Note: the PDK is modified. The flow below ran on IHP SG13G2 with a modified .lib file, in which the cells' delays, pin capacitances and power were randomly rescaled. The results are therefore not those of the original IHP SG13G2. The other PDK files (.lef, .gds, wire RC) are unchanged.

===== config.mk =====
export PLATFORM = ihp-sg13g2
export DESIGN_NAME = fetch_top
export DESIGN_NICKNAME = d
export VERILOG_FILES = /design/src/rtl/fetch_top.sv
export SDC_FILE = /design/constraint.sdc
export NUM_CORES = 1
export LEC_CHECK = 0
export BUFFER_PORTS_ARGS = -buffer_cell sg13g2_buf_4
export CAP_MARGIN = 20
export CORE_MARGIN = 20
export CORE_UTILIZATION = 51
export DETAILED_ROUTE_END_ITERATION = 12
export LIB_FILES = /design/modified/sg13g2_stdcell_typ_1p20V_25C.lib
export PLACE_DENSITY = 0.94
export SLEW_MARGIN = 20
export SYNTH_ARGS = -nofsm -noshare
export SYNTH_HDL_FRONTEND = slang
export SYNTH_SLANG_ARGS = --single-unit

===== constraint.sdc =====
create_clock -name clk -period 1.1 [get_ports clk]
set_input_delay 0.165 -clock clk [delete_from_list [all_inputs] [get_ports clk]]
set_output_delay 0.165 -clock clk [all_outputs]
set_load 0.01 [all_outputs]

===== src/rtl/fetch_top.sv =====
// fetch_top: RV32I instruction fetch stage -- PC, imem address, IF/ID register, optional BTB predictor.
// Latency: PC to if_* is 1 cycle; BTB read is combinational, a BTB write is visible the following cycle.
// Backpressure: intrlock_bubble holds PC and IF/ID; ex_branch_flush overrides the stall. BTB built only with FETCH_BPRED_EN.
module fetch_top #(
  parameter logic [31:0] RESET_PC  = 32'h0000_0000,
  parameter int          BTB_DEPTH = 16
) (
  input  logic        clk,
  input  logic        rst,
  output logic [31:0] imem_addr,
  input  logic [31:0] imem_rdata,
  input  logic        intrlock_bubble,
  input  logic        ex_branch_flush,
  input  logic [31:0] ex_redirect_pc,
  input  logic        ex_bp_upd_vld,
  input  logic [31:0] ex_bp_upd_pc,
  input  logic        ex_bp_upd_taken,
  input  logic [31:0] ex_bp_upd_target,
  output logic [31:0] if_inst,
  output logic [31:0] if_pc,
  output logic        if_branch_taken,
  output logic [31:0] if_branch_nt_pc
);

  localparam int          IDX_W  = $clog2(BTB_DEPTH);
  localparam int          TAG_W  = 30 - IDX_W;
  localparam logic [31:0] BUBBLE = 32'h0000_0013;

  logic [31:0] pc_q, pc_d;
  logic [31:0] inst_q, inst_d;
  logic [31:0] ifpc_q, ifpc_d;
  logic        taken_q, taken_d;
  logic [31:0] ntpc_q, ntpc_d;
  logic [31:0] pc_plus4;
  logic [31:0] next_pc;
  logic        pred_taken;

  assign pc_plus4  = pc_q + 32'd4;
  assign imem_addr = pc_q;

`ifdef FETCH_BPRED_EN
  logic [BTB_DEPTH-1:0] vld_q;
  logic [TAG_W-1:0]     tag_q [BTB_DEPTH];
  logic [31:0]          tgt_q [BTB_DEPTH];
  logic [1:0]           cnt_q [BTB_DEPTH];
  logic [IDX_W-1:0]     rd_idx, up_idx;
  logic [TAG_W-1:0]     rd_tag, up_tag;
  logic                 up_hit;
  logic                 unused_upd_lsb;

  assign rd_idx         = pc_q[IDX_W+1:2];
  assign rd_tag         = pc_q[31:IDX_W+2];
  assign up_idx         = ex_bp_upd_pc[IDX_W+1:2];
  assign up_tag         = ex_bp_upd_pc[31:IDX_W+2];
  assign up_hit         = vld_q[up_idx] && (tag_q[up_idx] == up_tag);
  assign unused_upd_lsb = ^ex_bp_upd_pc[1:0];

  // Lookup reads pre-update contents, so a same-cycle update to this index is not seen yet.
  assign pred_taken = vld_q[rd_idx] && (tag_q[rd_idx] == rd_tag) && cnt_q[rd_idx][1];
  assign next_pc    = pred_taken ? tgt_q[rd_idx] : pc_plus4;

  // Valid bits: the only BTB state that reset touches; a taken miss allocates the entry.
  always_ff @(posedge clk) begin
    if (rst) begin
      vld_q <= '0;
    end else if (ex_bp_upd_vld && !up_hit && ex_bp_upd_taken) begin
      vld_q[up_idx] <= 1'b1;
    end
  end

  // Tag/target/counter storage: saturating training on hit, allocate weak-taken on taken miss.
  always_ff @(posedge clk) begin
    if (!rst && ex_bp_upd_vld) begin
      if (up_hit) begin
        if (ex_bp_upd_taken) begin
          tgt_q[up_idx] <= ex_bp_upd_target;
          if (cnt_q[up_idx] != 2'b11) cnt_q[up_idx] <= cnt_q[up_idx] + 2'b01;
        end else if (cnt_q[up_idx] != 2'b00) begin
          cnt_q[up_idx] <= cnt_q[up_idx] - 2'b01;
        end
      end else if (ex_bp_upd_taken) begin
        tag_q[up_idx] <= up_tag;
        tgt_q[up_idx] <= ex_bp_upd_target;
        cnt_q[up_idx] <= 2'b10;
      end
    end
  end
`else
  logic unused_upd;

  assign unused_upd = ^{ex_bp_upd_vld, ex_bp_upd_pc, ex_bp_upd_taken, ex_bp_upd_target};
  assign pred_taken = 1'b0;
  assign next_pc    = pc_plus4;
`endif

  // Next-state for PC and IF/ID: flush beats stall, stall holds everything.
  always_comb begin
    pc_d    = pc_q;
    inst_d  = inst_q;
    ifpc_d  = ifpc_q;
    taken_d = taken_q;
    ntpc_d  = ntpc_q;
    if (ex_branch_flush) begin
      pc_d    = ex_redirect_pc;
      inst_d  = BUBBLE;
      ifpc_d  = pc_q;
      taken_d = 1'b0;
      ntpc_d  = pc_plus4;
    end else if (!intrlock_bubble) begin
      pc_d    = next_pc;
      inst_d  = imem_rdata;
      ifpc_d  = pc_q;
      taken_d = pred_taken;
      ntpc_d  = pc_plus4;
    end
  end

  // PC and IF/ID registers with synchronous reset to a bubble at RESET_PC.
  always_ff @(posedge clk) begin
    if (rst) begin
      pc_q    <= RESET_PC;
      inst_q  <= BUBBLE;
      ifpc_q  <= RESET_PC;
      taken_q <= 1'b0;
      ntpc_q  <= RESET_PC + 32'd4;
    end else begin
      pc_q    <= pc_d;
      inst_q  <= inst_d;
      ifpc_q  <= ifpc_d;
      taken_q <= taken_d;
      ntpc_q  <= ntpc_d;
    end
  end

  assign if_inst         = inst_q;
  assign if_pc           = ifpc_q;
  assign if_branch_taken = taken_q;
  assign if_branch_nt_pc = ntpc_q;

endmodule


===== ihp-sg13g2_excerpts/config.mk =====
# From ihp-sg13g2/config.mk (excerpt)
# The design's config.mk overrides what is set with ?=.
export DONT_USE_CELLS += \
sg13g2_lgcp_1 \
sg13g2_sighold \
sg13g2_slgcp_1 \
sg13g2_dfrbp_2
export MIN_ROUTING_LAYER    ?= Metal2
export MAX_ROUTING_LAYER    ?= Metal5

===== ihp-sg13g2_excerpts/tech.lef =====
# From ihp-sg13g2/lef/sg13g2_tech.lef (excerpt)
LAYER Metal1
  TYPE ROUTING ;
  DIRECTION HORIZONTAL ;
  PITCH 0.42 ;
  WIDTH 0.16 ;
END Metal1
LAYER Metal2
  TYPE ROUTING ;
  DIRECTION VERTICAL ;
  PITCH 0.48 ;
  WIDTH 0.20 ;
END Metal2
LAYER Metal3
  TYPE ROUTING ;
  DIRECTION HORIZONTAL ;
  PITCH 0.42 ;
  WIDTH 0.20 ;
END Metal3
LAYER Metal4
  TYPE ROUTING ;
  DIRECTION VERTICAL ;
  PITCH 0.48 ;
  WIDTH 0.20 ;
END Metal4
LAYER Metal5
  TYPE ROUTING ;
  DIRECTION HORIZONTAL ;
  PITCH 0.42 ;
  WIDTH 0.20 ;
END Metal5
# From ihp-sg13g2/lef/sg13g2_stdcell.lef (excerpt)
SITE CoreSite
  CLASS CORE ;
  SIZE 0.48 BY 3.78 ;
END CoreSite

===== ihp-sg13g2_excerpts/setRC.tcl =====
# From ihp-sg13g2/setRC.tcl (excerpt)
# Resistance in kohm and capacitance in pF, per um of wire. Final timing uses extracted values instead.
set_layer_rc -layer Metal2 -resistance 2.53519E-03 -capacitance 1.69121E-04
set_layer_rc -layer Metal3 -resistance 1.54329E-03 -capacitance 1.82832E-04
set_layer_rc -layer Metal4 -resistance 6.31424E-04 -capacitance 1.66454E-04
set_layer_rc -layer Metal5 -resistance 6.84051E-04 -capacitance 8.57431E-05
set_wire_rc -signal -resistance 2.07259E-03 -capacitance 1.73072E-04
set_wire_rc -clock -resistance 2.48603E-03 -capacitance 1.44812E-04

===== ihp-sg13g2_excerpts/modified/cells.lib =====
/* modified .lib: these are not the original PDK's values */
/* An excerpt, not the whole library; the values are the modified ones that the flow read. Cells:
   for some kinds of gate, the type with the most total area after synthesis (run 1). Some cells of
   the worst setup path after synthesis (run 1) are included. Some of that path's arcs have their
   delay table, with only the index points near the path's slews and loads. Where several tables fit
   an arc's edges, the slowest sets its delay; tables that set no delay on this path are left out.
   Further tables are examples, with their first few index points only. Everything else is left out.
   */
/* /design/modified/sg13g2_stdcell_typ_1p20V_25C.lib (modified) */
library (sg13g2_stdcell_typ_1p20V_25C) {
  delay_model : table_lookup;
  capacitive_load_unit (1,pf);
  leakage_power_unit : "1pW";
  time_unit : "1ns";
  voltage_unit : "1V";
  nom_voltage : 1.2;
  power_lut_template (POWER_7x7ds1) {
    variable_1 : input_transition_time;
    variable_2 : total_output_net_capacitance;
  }
  lu_table_template (TIMING_DELAY_7x7ds1) {
    variable_1 : input_net_transition;
    variable_2 : total_output_net_capacitance;
  }
  power_lut_template (passive_POWER_7x1ds1) {
    variable_1 : input_transition_time;
  }
  cell (sg13g2_a21oi_1) {
    area : 9.072;
    cell_leakage_power : 122.49;
    pin (Y) {
      direction : "output";
      function : "!((A1*A2)+B1)";
      timing () {
        related_pin : "A2";
        timing_sense : negative_unate;
        timing_type : combinational;
        cell_fall (TIMING_DELAY_7x7ds1) {
          index_1 ("0.0186, 0.0966");
          index_2 ("0.001, 0.0234");
          values ( \
            "0.0345439, 0.109212", \
            "0.0572949, 0.138711" \
          );
        }
      }
      internal_power () {
        related_pin : "B1";
        rise_power (POWER_7x7ds1) {
          index_1 ("0.0186, 0.0966");
          index_2 ("0.001, 0.0234, 0.039");
          values ( \
            "0.00288826, 0.00346453, 0.00341137", \
            "0.00281171, 0.00314401, 0.00320587" \
          );
        }
      }
    }
    pin (A1) {
      direction : "input";
      capacitance : 0.00412907;
    }
    pin (A2) {
      direction : "input";
      capacitance : 0.0041778;
    }
    pin (B1) {
      direction : "input";
      capacitance : 0.00394326;
    }
  }
  cell (sg13g2_and2_1) {
    area : 9.072;
    cell_leakage_power : 100.455;
    pin (X) {
      direction : "output";
      function : "(A*B)";
    }
    pin (A) {
      direction : "input";
      capacitance : 0.00272054;
    }
    pin (B) {
      direction : "input";
      capacitance : 0.00271365;
    }
  }
  cell (sg13g2_and3_1) {
    area : 12.7008;
    pin (X) {
      direction : "output";
      function : "(A*B*C)";
      timing () {
        related_pin : "B";
        timing_sense : positive_unate;
        timing_type : combinational;
        cell_rise (TIMING_DELAY_7x7ds1) {
          index_1 ("0.0966, 0.174");
          index_2 ("0.001, 0.0234, 0.039");
          values ( \
            "0.0960379, 0.152417, 0.185082", \
            "0.112891, 0.170503, 0.203241" \
          );
        }
      }
    }
    pin (A) {
      direction : "input";
      capacitance : 0.00271322;
    }
    pin (B) {
      direction : "input";
      capacitance : 0.00269042;
    }
    pin (C) {
      direction : "input";
      capacitance : 0.00269905;
    }
  }
  cell (sg13g2_buf_1) {
    area : 7.2576;
    cell_leakage_power : 104.801;
    pin (X) {
      direction : "output";
      function : "A";
    }
    pin (A) {
      direction : "input";
      capacitance : 0.00346299;
    }
  }
  cell (sg13g2_buf_4) {
    area : 14.5152;
    pin (X) {
      direction : "output";
      function : "A";
      timing () {
        related_pin : "A";
        timing_sense : positive_unate;
        timing_type : combinational;
        cell_fall (TIMING_DELAY_7x7ds1) {
          index_1 ("0.0186, 0.0966");
          index_2 ("0.001, 0.0936");
          values ( \
            "0.051829, 0.105116", \
            "0.0828714, 0.136996" \
          );
        }
      }
    }
    pin (A) {
      direction : "input";
      capacitance : 0.00566429;
    }
  }
  cell (sg13g2_dfrbpq_1) {
    area : 48.9888;
    cell_leakage_power : 444.149;
    pin (Q) {
      direction : "output";
      function : "IQ";
      timing () {
        related_pin : "CLK";
        timing_sense : non_unate;
        timing_type : rising_edge;
        cell_rise (TIMING_DELAY_7x7ds1) {
          index_1 ("0.0186, 0.0966, 0.174");
          index_2 ("0.039, 0.0648");
          values ( \
            "0.182762, 0.232352", \
            "0.209162, 0.258506", \
            "0.226783, 0.276119" \
          );
        }
      }
    }
    pin (CLK) {
      direction : "input";
      capacitance : 0.00357289;
      internal_power () {
        rise_power (passive_POWER_7x1ds1) {
          index_1 ("0.0186, 0.0966, 0.174");
          values ( \
            "0.0127038, 0.0122596, 0.0122899" \
          );
        }
      }
    }
    pin (D) {
      direction : "input";
      capacitance : 0.00183131;
    }
    pin (RESET_B) {
      direction : "input";
      capacitance : 0.00656179;
    }
    ff (IQ,IQN) {
      clear : "RESET_B'";
      clocked_on : "CLK";
      next_state : "D";
    }
  }
  cell (sg13g2_inv_1) {
    area : 5.4432;
    cell_leakage_power : 31.5016;
    pin (Y) {
      direction : "output";
      function : "!(A)";
      timing () {
        related_pin : "A";
        timing_sense : negative_unate;
        timing_type : combinational;
        cell_rise (TIMING_DELAY_7x7ds1) {
          index_1 ("0.0186, 0.0966");
          index_2 ("0.001, 0.0234, 0.039");
          values ( \
            "0.0125445, 0.0517871, 0.0781636", \
            "0.0242984, 0.0777012, 0.105129" \
          );
        }
      }
    }
    pin (A) {
      direction : "input";
      capacitance : 0.00441587;
    }
  }
  cell (sg13g2_mux2_1) {
    area : 18.144;
    cell_leakage_power : 253.729;
    pin (X) {
      direction : "output";
      function : "(!S*A0)+(S*A1)";
      timing () {
        related_pin : "A0";
        timing_sense : positive_unate;
        timing_type : combinational;
        cell_rise (TIMING_DELAY_7x7ds1) {
          index_1 ("0.0186, 0.0966");
          index_2 ("0.001, 0.0234");
          values ( \
            "0.0590995, 0.111927", \
            "0.0856657, 0.138743" \
          );
        }
      }
    }
    pin (A0) {
      direction : "input";
      capacitance : 0.00414302;
    }
    pin (A1) {
      direction : "input";
      capacitance : 0.00429807;
    }
    pin (S) {
      direction : "input";
      capacitance : 0.00752496;
    }
  }
  cell (sg13g2_nand2_1) {
    area : 7.2576;
    cell_leakage_power : 71.4961;
    pin (Y) {
      direction : "output";
      function : "!(A*B)";
      internal_power () {
        related_pin : "B";
        rise_power (POWER_7x7ds1) {
          index_1 ("0.0186, 0.0966");
          index_2 ("0.001, 0.0234");
          values ( \
            "0.00304986, 0.00328054", \
            "0.00281134, 0.0030677" \
          );
        }
      }
    }
    pin (A) {
      direction : "input";
      capacitance : 0.0034054;
    }
    pin (B) {
      direction : "input";
      capacitance : 0.00351418;
    }
  }
  cell (sg13g2_nand4_1) {
    area : 10.8864;
    pin (Y) {
      direction : "output";
      function : "!(A*B*C*D)";
      timing () {
        related_pin : "B";
        timing_sense : negative_unate;
        timing_type : combinational;
        cell_fall (TIMING_DELAY_7x7ds1) {
          index_1 ("0.0186, 0.0966, 0.174");
          index_2 ("0.001, 0.0234, 0.039");
          values ( \
            "0.0505685, 0.176931, 0.263788", \
            "0.0689442, 0.19967, 0.286953", \
            "0.0820306, 0.221232, 0.309157" \
          );
        }
      }
    }
    pin (A) {
      direction : "input";
      capacitance : 0.00338782;
    }
    pin (B) {
      direction : "input";
      capacitance : 0.0035522;
    }
    pin (C) {
      direction : "input";
      capacitance : 0.0035743;
    }
    pin (D) {
      direction : "input";
      capacitance : 0.00353922;
    }
  }
  cell (sg13g2_nor2_1) {
    area : 7.2576;
    cell_leakage_power : 41.4618;
    pin (Y) {
      direction : "output";
      function : "!(A+B)";
    }
    pin (A) {
      direction : "input";
      capacitance : 0.00468265;
    }
    pin (B) {
      direction : "input";
      capacitance : 0.00449535;
    }
  }
  cell (sg13g2_nor4_1) {
    area : 10.8864;
    pin (Y) {
      direction : "output";
      function : "!(A+B+C+D)";
      timing () {
        related_pin : "A";
        timing_sense : negative_unate;
        timing_type : combinational;
        cell_rise (TIMING_DELAY_7x7ds1) {
          index_1 ("0.0186, 0.0966, 0.174");
          index_2 ("0.001, 0.0234");
          values ( \
            "0.0753155, 0.248691", \
            "0.0917547, 0.265637", \
            "0.102708, 0.278188" \
          );
        }
      }
    }
    pin (A) {
      direction : "input";
      capacitance : 0.00459959;
    }
    pin (B) {
      direction : "input";
      capacitance : 0.00462462;
    }
    pin (C) {
      direction : "input";
      capacitance : 0.00457739;
    }
    pin (D) {
      direction : "input";
      capacitance : 0.00436219;
    }
  }
  cell (sg13g2_o21ai_1) {
    area : 9.072;
    cell_leakage_power : 96.2464;
    pin (Y) {
      direction : "output";
      function : "!((A1+A2)*B1)";
      timing () {
        related_pin : "A1";
        timing_sense : negative_unate;
        timing_type : combinational;
        cell_rise (TIMING_DELAY_7x7ds1) {
          index_1 ("0.0186, 0.0966");
          index_2 ("0.001, 0.0234, 0.039");
          values ( \
            "0.0621626, 0.207973, 0.307815", \
            "0.0886739, 0.23811, 0.338215" \
          );
        }
      }
    }
    pin (A1) {
      direction : "input";
      capacitance : 0.00468645;
    }
    pin (A2) {
      direction : "input";
      capacitance : 0.00464343;
    }
    pin (B1) {
      direction : "input";
      capacitance : 0.00446139;
    }
  }
  cell (sg13g2_or2_1) {
    area : 9.072;
    cell_leakage_power : 120.64;
    pin (X) {
      direction : "output";
      function : "(A+B)";
      timing () {
        related_pin : "A";
        timing_sense : positive_unate;
        timing_type : combinational;
        cell_rise (TIMING_DELAY_7x7ds1) {
          index_1 ("0.0186, 0.0966");
          index_2 ("0.001, 0.0234, 0.039");
          values ( \
            "0.038893, 0.0844153, 0.114384", \
            "0.064536, 0.110419, 0.140425" \
          );
        }
      }
    }
    pin (A) {
      direction : "input";
      capacitance : 0.00372781;
    }
    pin (B) {
      direction : "input";
      capacitance : 0.00346865;
    }
  }
  cell (sg13g2_tiehi) {
    area : 7.2576;
    cell_leakage_power : 30.775;
    pin (L_HI) {
      direction : "output";
      function : "1";
    }
  }
  cell (sg13g2_xnor2_1) {
    area : 14.5152;
    cell_leakage_power : 163.604;
    pin (Y) {
      direction : "output";
      function : "!(A^B)";
      timing () {
        related_pin : "B";
        timing_sense : positive_unate;
        timing_type : combinational;
        when : "A";
        cell_rise (TIMING_DELAY_7x7ds1) {
          index_1 ("0.0186, 0.0966, 0.174");
          index_2 ("0.001, 0.0234");
          values ( \
            "0.0741984, 0.147037", \
            "0.109361, 0.183842", \
            "0.13263, 0.208085" \
          );
        }
      }
    }
    pin (A) {
      direction : "input";
      capacitance : 0.00798294;
    }
    pin (B) {
      direction : "input";
      capacitance : 0.0072254;
    }
  }
}

# results with the modified .lib
## The excerpt's cells in the synthesized netlist (run 1)

Instances and area:

| cell | count | total area (um^2) |
|---|---|---|
| dfrbpq_1 | 126 | 6172.6 |
| nand2_1 | 157 | 1139.4 |
| a21oi_1 | 107 | 970.7 |
| xnor2_1 | 36 | 522.5 |
| buf_1 | 44 | 319.3 |
| nor2_1 | 43 | 312.1 |
| o21ai_1 | 34 | 308.4 |
| nand4_1 | 17 | 185.1 |
| nor4_1 | 16 | 174.2 |
| mux2_1 | 7 | 127.0 |
| inv_1 | 14 | 76.2 |
| and2_1 | 7 | 63.5 |
| or2_1 | 5 | 45.4 |
| buf_4 | 3 | 43.5 |
| and3_1 | 2 | 25.4 |
| tiehi | 1 | 7.3 |
| other types (14) | 86 | 945.3 |
| total | 705 | 11438.0 |

## Cell delays on the worst setup path before layout (run 1)

OpenSTA, ideal clock, no wires.

| launch | value |
|---|---|
| kind | register to register |
| launch clock arrival | 0.0000 ns |

Arcs:

| cell | timing arc | edge in and out | input slew (ns) | fanout | output load (pF) | arc delay (ns) | arrival at the output (ns) |
|---|---|---|---|---|---|---|---|
| dfrbpq_1 | CLK to Q | rise to rise | 0.0000 | 7 | 0.0398 | 0.1780 | 0.1780 |
| and3_1 | B to X | rise to rise | 0.1165 | 1 | 0.0041 | 0.1082 | 0.2862 |
| buf_2 | A to X | rise to rise | 0.0284 | 6 | 0.0197 | 0.0742 | 0.3604 |
| nand4_1 | B to Y | rise to fall | 0.0428 | 1 | 0.0054 | 0.0815 | 0.4419 |
| buf_4 | A to X | fall to fall | 0.0767 | 5 | 0.0315 | 0.0927 | 0.5346 |
| buf_8 | A to X | fall to fall | 0.0333 | 10 | 0.0550 | 0.0740 | 0.6085 |
| nor4_1 | A to Y | fall to rise | 0.0301 | 1 | 0.0073 | 0.1262 | 0.7347 |
| xnor2_1 | B to Y | rise to rise | 0.1240 | 1 | 0.0042 | 0.1284 | 0.8632 |
| a21oi_1 | A2 to Y | rise to fall | 0.0891 | 1 | 0.0018 | 0.0582 | 0.9213 |

| end of the path | value |
|---|---|
| arrival | 0.9213 ns |
| required time | 1.0131 ns |
| slack | 0.0918 ns |

# results with the modified .lib
==> flow_metrics.py, run 1 <==
metrics = {
    "outcome": {
        "status": "finished, violations left",
        "violations": "max-fanout violations, negative setup slack",
    },
    "clock_network": {
        "clock_latency_ps": 370,
        "root_buffer": "buf_8",
        "ctsHtreeMaxLevel": 5,
        "cts_max_path_buffers": 3,
        "cts_tree": "built",
        "cts.sinks": 126,
        "cts_made_buffers": 49,
        "clk_pin_slew_ps": 20,
    },
    "global_routing": {
        "grt_first_pass_wirelength_mm": 52.32,
        "gr-total-overflow": 0,
        "grt_max_degree": 17,
        "antenna_found_initial": 0,
        "grt_pass1_vias": 6994,
        "grtUsageTotal_pct": 12.94,
    },
    "cells_and_area": {
        "syn2layout_area_growth_pct": 60.34,
        "seqCellArea_um2": 6174,
        "design_area_um2": 18340,
        "multi_input_area_um2": 4746,
        "fill_cells": 680,
        "diodes": 0,
        "drive_gt1_share_pct": 23.77,
        "nNetsFinal": 1333,
    },
    "timing": {
        "drv_fanout": 1,
        "tightest_slew_ps": 214.8,
        "fmax_mhz": 903.9,
        "timing.slew.headroom_pct": 91.43,
        "slew_viol_final": 0,
        "finalWorstSetupSlack_ps": -6.294,
        "layout_min_cycle_time_ps": 1106,
        "tns_ps": -6.294,
        "fin_crit_sh_pct": 100.6,
        "hold_viol": 0,
        "clock-skew-final_ps": 11.19,
        "setup_viol": 1,
        "rsz0062_at_grt": "true",
    },
    "detailed_routing": {
        "remaining_drc_errors": 0,
        "ant_nets": 0,
        "avgViaCountPerCell": 5.937,
        "wl_metal2_mm": 19.11,
        "dr_wl_metal4_mm": 3.612,
        "wl_metal3_mm": 12.77,
        "drtPass1Iterations": 5,
        "post_drt_wl_per_cell_um": 29.68,
        "wl_mm": 35.59,
        "vias": 7118,
        "drtIter0Drc": 607,
    },
    "pwr": {
        "switchingPower_uw": 3164,
        "power.share.clock_pct": 42.6,
        "p_comb_share_pct": 8.9,
        "p_seq_share_pct": 48.4,
        "p_sw_share_pct": 20.23,
        "power.total_uw": 15640,
        "peakVddDrop_mv": 9.992,
        "powerDensity_nw_per_um2": 853.0,
        "internal_power_uw": 12480,
        "p_leak_uw": 0.3083,
    },
    "hold_path": {
        "holdCritPathClass": "primary input to flip-flop",
    },
    "logic_synthesis": {
        "yosysUniqueCellTypes": 30,
        "synthTopCellsByArea": "dfrbpq_1, nand2_1, a21oi_1",
        "synth_cells": 705,
        "synth.largest_area_cell": "dfrbpq_1",
        "yosys.area.top_type_share_pct": 53.97,
        "synthesis.area_um2": 11440,
        "ys_ff_latch": 126,
        "synth_warnings": 1,
        "seq_area_frac_synth_pct": 53.97,
        "avgSynthCellArea_um2": 16.22,
    },
    "placement": {
        "dp_hpwl_mm": 23.43,
        "placed_area_um2": 15620,
        "gp_congestion": 0.5430,
        "dpl_worst_slack_ps": -3.222,
        "io_buffers": 195,
    },
    "setup_path": {
        "worst_ep_arrival_time_ps": 1390,
        "path_cells": "nand4_1 > or2_1 > buf_1 > nor4_2 > xnor2_1 > a21oi_1",
        "worstSetupEndpointType": "flip-flop",
        "cp_slowest_stage_delay_ps": 180,
        "start_kind": "flip-flop",
        "required_ps": 1380,
        "cp_slowest_cell": "xnor2_1",
        "worstPathMaxFanout": 6,
        "criticalPathCategory": "flip-flop to flip-flop",
    },
    "floorplanning": {
        "initial_core_util_pct": 53.34,
        "fp-row-count": 38,
        "dieArea_um2": 36010,
        "core-area_um2": 21440,
        "dieWidth_um": 189.8,
        "ios": 263,
        "nWellTaps": 0,
        "die_h_um": 189.8,
    },
    "run": {
        "drv_cap": 0,
    },
}
power by group through the flow:
| stage | Clock, uW | Sequential, uW | Combinational (uW) |
|---|---|---|---|
| 6_report | 6670 | 7570 | 1400 |
| 5_1_grt | 6920 | 7590 | 1510 |
| 4_1_cts | 6640 | 7570 | 1360 |
| 3_5_place_dp | 0 | 7600 | 1180 |
| 3_3_place_gp | 0 | 7590 | 1160 |
| 2_1_floorplan | 0 | 7640 | 495 |
cell families after synthesis:
group | count (synthesis) | share of synthesized area [%]
simple gates | 300 | 21.80
compound gates | 146 | 11.80
flops | 126 | 53.97
buf+inv | 77 | 5.235
xor+xnor | 47 | 5.964
mux | 7 | 1.110
other cells | 2 | 0.1269
cell usage after synthesis:
library cell,number
tielo,1
tiehi,1
nor2b_1,5
o21ai_1,34
nor2_1,43
xnor2_1,36
or2_1,5
inv_1,14
and4_1,3
buf_8,1
buf_4,3
and3_1,2
or3_1,3
and2_1,7
nor4_1,16
nand2_1,157
xor2_1,11
mux2_1,7
nand3_1,4
a221oi_1,4
a21oi_1,107
buf_1,44
nor4_2,2
buf_2,15
nor3_2,2
nand4_1,17
nand2b_1,3
dfrbpq_1,126
a21o_1,1
nor3_1,31
flip-flops by register name, summed over array words and instances (netlist names):
signal,flops
if_inst,32
if_pc,32
imem_addr,32
if_branch_nt_pc,30
layout by cell type, fill, tap and decap left out, types with 10 or more instances in the layout:
cell type,n
o21ai_1,34
nor3_1,28
nand2_1,156
nor2_1,43
buf_4,202
buf_16,16
tiehi,126
nor4_1,10
inv_1,14
xnor2_1,36
nand4_1,17
dfrbpq_1,125
xor2_1,11
buf_8,38
buf_1,103
buf_2,10
a21oi_1,107
dlygate4sd3_1,63
layer usage:
layer / vias up / GRT usage [%] / share of wire [%]
Metal5: - / 0 / 0.27
Metal2: 3302 / 35.61 / 54
Metal3: 454 / 16.84 / 36
Metal1: 3344 / - / -
Metal4: 18 / 1.731 / 10
through the flow:
step | hold WS (ps) | cells | util, %
after floorplan | 206.2 | 830 | -
after global placement | 205.2 | 1078 | 72.83
after detailed placement | 208.3 | 1078 | 72.83
after CTS | 4.217 | 1191 | 84.71
after global routing | 13.02 | 1199 | 85.53
final | 23.16 | 1199 | 85.53
critical path, delay by kind of cell (launching register included):
kind	cells	cell delay [ps]
and+or+nand+nor	3	440
xor gates and xnor gates	1	180
buffers and inverters	1	170
DFF	1	160
AOI/OAI and AO/OA	1	80
worst paths after layout:
path                           from       endpoint  slack [ps]  depth (start not counted)
setup / recovery      imem_addr[12]  imem_addr[29]          -6                          6
hold / removal    ex_redirect_pc[6]   imem_addr[6]          20                          4
setup reg to reg      imem_addr[12]  imem_addr[29]          -6                          6
hold reg to reg           if_pc[18]      if_pc[18]         210                          2
area by class of cell:
class                           instances  share of cell area, %
Clock buffer                           51                  8.300
Inverter                               14                 0.4155
Multi-Input combinational cell        500                  25.88
Sequential cell                       126                  33.67
Tie cell                              127                  5.026
Timing Repair Buffer                  381                  26.71
repair_timing:
action,4_1_cts,5_1_grt
hold buffers,62,1
gates resized for setup,2,17
pin swaps,1,8
setup endpoints to repair,4,20
setup buffers,0,7
hold endpoints to repair,62,1
Note: power is estimated with default switching activity, not from simulation.
==> inputs of run 2 (changes only) <==
--- a/config.mk
+++ b/config.mk
@@ -5,8 +5,8 @@
 export SDC_FILE = /design/constraint.sdc
 export NUM_CORES = 1
 export LEC_CHECK = 0
-export BUFFER_PORTS_ARGS = -buffer_cell sg13g2_buf_4
-export CAP_MARGIN = 20
+export BUFFER_PORTS_ARGS = -buffer_cell sg13g2_buf_2
+export CAP_MARGIN = 5
 export CORE_MARGIN = 20
 export CORE_UTILIZATION = 51
 export DETAILED_ROUTE_END_ITERATION = 12
# results with the modified .lib
==> flow_metrics.py, run 2 (same netlist as run 1, synthesis figures left out) <==
metrics = {
    "outcome": {
        "status": "finished, violations left",
        "violations": "max-fanout violations",
    },
    "clock_network": {
        "cts_made_buffers": 49,
        "ctsHtreeMaxLevel": 5,
        "cts.sinks": 126,
        "cts_tree": "built",
        "root_buffer": "buf_8",
        "clock_latency_ps": 360,
        "cts_max_path_buffers": 3,
        "clk_pin_slew_ps": 20,
    },
    "pwr": {
        "powerDensity_nw_per_um2": 906.4,
        "peakVddDrop_mv": 26.32,
        "p_leak_uw": 0.3113,
        "power.total_uw": 15450,
    },
    "detailed_routing": {
        "drtIter0Drc": 511,
        "avgViaCountPerCell": 5.754,
        "wl_mm": 33.51,
        "drtPass1Iterations": 5,
        "remaining_drc_errors": 0,
        "ant_nets": 0,
        "post_drt_wl_per_cell_um": 28.21,
        "vias": 6836,
    },
    "setup_path": {
        "criticalPathCategory": "flip-flop to flip-flop",
        "worstSetupEndpointType": "flip-flop",
        "cp_slowest_stage_delay_ps": 170,
        "worstPathMaxFanout": 8,
        "cp_slowest_cell": "and4_1",
        "path_cells": "and4_1 > nand4_1 > buf_2 > nor4_1 > xnor2_1 > a21oi_1",
        "worst_ep_arrival_time_ps": 1360,
        "required_ps": 1370,
        "start_kind": "flip-flop",
    },
    "floorplanning": {
        "die_h_um": 189.8,
        "dieWidth_um": 189.8,
        "dieArea_um2": 36010,
        "nWellTaps": 0,
        "fp-row-count": 38,
        "initial_core_util_pct": 53.34,
        "ios": 263,
        "core-area_um2": 21440,
    },
    "placement": {
        "dp.cells": 1075,
        "io_buffers": 195,
        "dp_hpwl_mm": 22.68,
        "dpl_worst_slack_ps": 50.42,
        "gp_congestion": 0.5414,
    },
    "cells_and_area": {
        "final_cell_mix": "buf_2, nand2_1, dfrbpq_1, tiehi, a21oi_1",
        "final_common_cell": "buf_2",
        "syn2layout_area_growth_pct": 49.05,
        "fin_cells": 1188,
        "diodes": 0,
        "nNetsFinal": 1322,
        "drive_gt1_share_pct": 23.15,
        "final_core_util_pct": 79.51,
        "fill_cells": 817,
    },
    "timing": {
        "setup_viol": 0,
        "finalWorstSetupSlack_ps": 15.10,
        "drv_fanout": 1,
        "fmax_mhz": 921.7,
        "fin_crit_sh_pct": 98.63,
        "layout_min_cycle_time_ps": 1085,
        "slew_viol_final": 0,
        "tightest_slew_ps": 206.7,
        "clock-skew-final_ps": 9.444,
        "hold_viol": 0,
        "timing.slew.headroom_pct": 91.76,
    },
    "global_routing": {
        "antenna_found_initial": 0,
        "gr-total-overflow": 0,
        "grt_first_pass_wirelength_mm": 49.56,
        "grt_pass1_vias": 6711,
        "grt_max_degree": 17,
        "grtUsageTotal_pct": 12.25,
    },
    "run": {
        "drv_cap": 0,
    },
    "hold_path": {
        "holdCritPathClass": "primary input to flip-flop",
    },
}
## run 2: per-layer routing
metal	wire, um	GRT usage (%)	vias up
Metal3	12440	15.69	383
Metal1	-	-	3315
Metal4	3001	1.311	2
Metal2	18070	34.40	3136
Metal5	0	0	-
## run 2: worst paths after layout
path                     start       endpoint  slack (ps)  depth (start not counted)
min          ex_redirect_pc[6]   imem_addr[6]          20                          4
max reg2reg      imem_addr[22]  imem_addr[27]          20                          6
max              imem_addr[22]  imem_addr[27]          20                          6
min reg2reg          if_pc[17]      if_pc[17]         210                          2
## run 2: what timing repair did
| action | in CTS | in global routing |
|---|---|---|
| setup buffers | 0 | 1 |
| resized for setup | 0 | 6 |
| hold endpoints to repair | 61 | 0 |
| hold buffers | 61 | 0 |
| setup endpoints to repair | 0 | 12 |
## run 2: layout make-up
| class | count | area [um2] | area share (%) |
|---|---|---|---|
| flip-flops and latches | 126 | 6173 | 36.21 |
| multi-input cells | 500 | 4685 | 27.48 |
| repair buffers | 370 | 3671 | 21.53 |
| clock buffers | 51 | 1522 | 8.929 |
| tie cells | 127 | 921.7 | 5.407 |
| inverters | 14 | 76.20 | 0.4470 |
## run 2: report_power, final
part | internal [uW] | switching, uW
Clock | 4360 | 2320
Combinational | 525 | 694
Sequential | 7430 | 118
## run 2: worst max-delay path: cells and delay by family (launching register included)
| family | cells | cell delay, ps |
|---|---|---|
| xor gates and xnor gates | 1 | 170 |
| AOI/OAI and AO/OA | 1 | 70 |
| DFF | 1 | 130 |
| buffers and inverters | 1 | 160 |
| and+or+nand+nor | 3 | 480 |
## run 2: through the flow
step	instance area (um2)	setup TNS, ps	hold slack [ps]
floorplan	12350	0	206.2
global placement	14490	0	201.8
detailed placement	14490	0	206.8
CTS	17000	0	2.184
global route	17050	-3.921	10.65
finish	17050	0	15.01
==> inputs of run 3 (changes only) <==
--- a/config.mk
+++ b/config.mk
@@ -12,6 +12,7 @@
 export DETAILED_ROUTE_END_ITERATION = 12
 export LIB_FILES = /design/modified/sg13g2_stdcell_typ_1p20V_25C.lib
 export PLACE_DENSITY = 0.94
+export SETUP_SLACK_MARGIN = 0.1
 export SLEW_MARGIN = 20
 export SYNTH_ARGS = -nofsm -noshare
 export SYNTH_HDL_FRONTEND = slang
# results with the modified .lib
==> flow_metrics.py, run 3 (same netlist as run 1, synthesis figures left out) <==
metrics = {
    "setup_path": {
        "cp_slowest_cell": "nor4_2",
        "worst_ep_arrival_time_ps": 1310,
        "path_buf_inv": 2,
        "cpLargestDelayFamily": "simple AND/OR/NAND/NOR gates",
        "criticalPathCategory": "flip-flop to flip-flop",
        "cp_slowest_stage_delay_ps": 180,
        "start_kind": "flip-flop",
        "worstSetupEndpointType": "flip-flop",
        "critPathMostFrequentCell": "nand3_1",
        "path_cells": "nand3_1 > buf_1 > buf_4 > nor4_2 > nand3_1 > xor2_1 > a21oi_1",
        "worstPathMaxFanout": 5,
        "required_ps": 1370,
    },
    "timing": {
        "fin_crit_sh_pct": 95.15,
        "clock-skew-final_ps": 9.775,
        "tns_ps": 0,
        "hold_viol": 0,
        "setup_viol": 0,
        "layout_min_cycle_time_ps": 1047,
        "finalWorstSetupSlack_ps": 53.39,
        "slew_viol_final": 0,
        "drv_fanout": 1,
        "tightest_slew_ps": 222.3,
        "fmax_mhz": 955.5,
        "timing.slew.headroom_pct": 91.13,
        "rsz0062_at_grt": "true",
    },
    "global_routing": {
        "grt_first_pass_wirelength_mm": 49.85,
        "antenna_found_initial": 0,
        "grtUsageTotal_pct": 12.24,
        "grt_pass1_vias": 6749,
        "grt_max_degree": 17,
        "gr-total-overflow": 0,
    },
    "clock_network": {
        "root_buffer": "buf_8",
        "clk_pin_slew_ps": 20,
        "cts.sinks": 126,
        "ctsHtreeMaxLevel": 5,
        "clock_latency_ps": 360,
        "cts_made_buffers": 49,
        "cts_max_path_buffers": 3,
        "cts_tree": "built",
    },
    "outcome": {
        "violations": "max-fanout violations",
        "status": "finished, violations left",
    },
    "detailed_routing": {
        "post_drt_wl_per_cell_um": 29.50,
        "ant_nets": 0,
        "drtIter0Drc": 563,
        "avgViaCountPerCell": 5.962,
        "wl_mm": 35.46,
        "remaining_drc_errors": 0,
        "vias": 7166,
        "drtPass1Iterations": 4,
    },
    "cells_and_area": {
        "drive_gt1_share_pct": 26.96,
        "diodes": 0,
        "syn2layout_area_growth_pct": 52.76,
        "final_common_cell": "buf_2",
        "nNetsFinal": 1334,
        "fill_cells": 746,
        "fin_cells": 1202,
        "final_core_util_pct": 81.49,
        "final_cell_mix": "buf_2, nand2_1, tiehi",
    },
    "placement": {
        "dp.cells": 1062,
        "io_buffers": 195,
        "dpl_worst_slack_ps": 17.53,
        "gp_congestion": 0.5449,
        "dp_hpwl_mm": 23.30,
    },
    "pwr": {
        "powerDensity_nw_per_um2": 887.8,
        "peakVddDrop_mv": 38.81,
        "power.total_uw": 15510,
        "p_leak_uw": 0.3082,
    },
    "floorplanning": {
        "initial_core_util_pct": 53.34,
        "ios": 263,
        "dieWidth_um": 189.8,
        "nWellTaps": 0,
        "die_h_um": 189.8,
        "fp-row-count": 38,
        "core-area_um2": 21440,
        "dieArea_um2": 36010,
    },
    "hold_path": {
        "holdCritPathClass": "primary input to flip-flop",
    },
    "run": {
        "drv_cap": 0,
    },
}
==> run 3: power breakdown <==
group,switching [uW],internal [uW]
clock,2310,4380
sequential,133,7450
combinational,704,535
total,3150,12400
==> run 3: area by class of cell <==
| class | instances | area (um2) | share of cell area (%) |
|---|---|---|---|
| clock buffers | 53 | 1537 | 8.795 |
| inverters | 14 | 76.20 | 0.4361 |
| multi-input cells | 500 | 4859 | 27.81 |
| flip-flops and latches | 126 | 6198 | 35.47 |
| tie cells | 127 | 921.7 | 5.275 |
| repair buffers | 382 | 3881 | 22.21 |
==> run 3: metal layers <==
metal	wire length [um]	track usage (%)	vias to the layer above
Metal5	17	0	-
Metal4	3326	1.162	3
Metal3	12700	15.89	498
Metal2	19420	34.20	3327
Metal1	-	-	3338
==> run 3: worst paths after layout <==
| kind | endpoint | cells after the start | slack (ps) | startpoint |
|---|---|---|---|---|
| worst max-delay path | imem_addr[15] | 7 | 50 | imem_addr[3] |
| worst min-delay path | if_inst[0] | 3 | 30 | imem_rdata[0] |
| worst max register to register | imem_addr[15] | 7 | 50 | imem_addr[3] |
| worst min register to register | if_pc[18] | 2 | 210 | if_pc[18] |
==> run 3: through the flow <==
step | hold WS, ps | cell area [um2]
4_1_cts | 7.024 | 17160
5_1_grt | 4.651 | 17470
3_5_place_dp | 205.7 | 14410
6_report | 30.53 | 17470
3_3_place_gp | 201.5 | 14410
2_1_floorplan | 206.2 | 12350
==> run 3: what timing repair did <==
action | in CTS | in global routing
hold buffers | 64 | 0
setup buffers | 4 | 19
gates resized for setup | 23 | 41
pin swaps | 7 | 28
endpoints found under the hold margin | 62 | 0
setup endpoints to repair | 22 | 43
==> run 3: tightest hold or removal path, delay by kind of cell <==
kind | cells | cell delay [ps]
buf+inv | 1 | 40
mux | 1 | 70
simple gates | 1 | 60
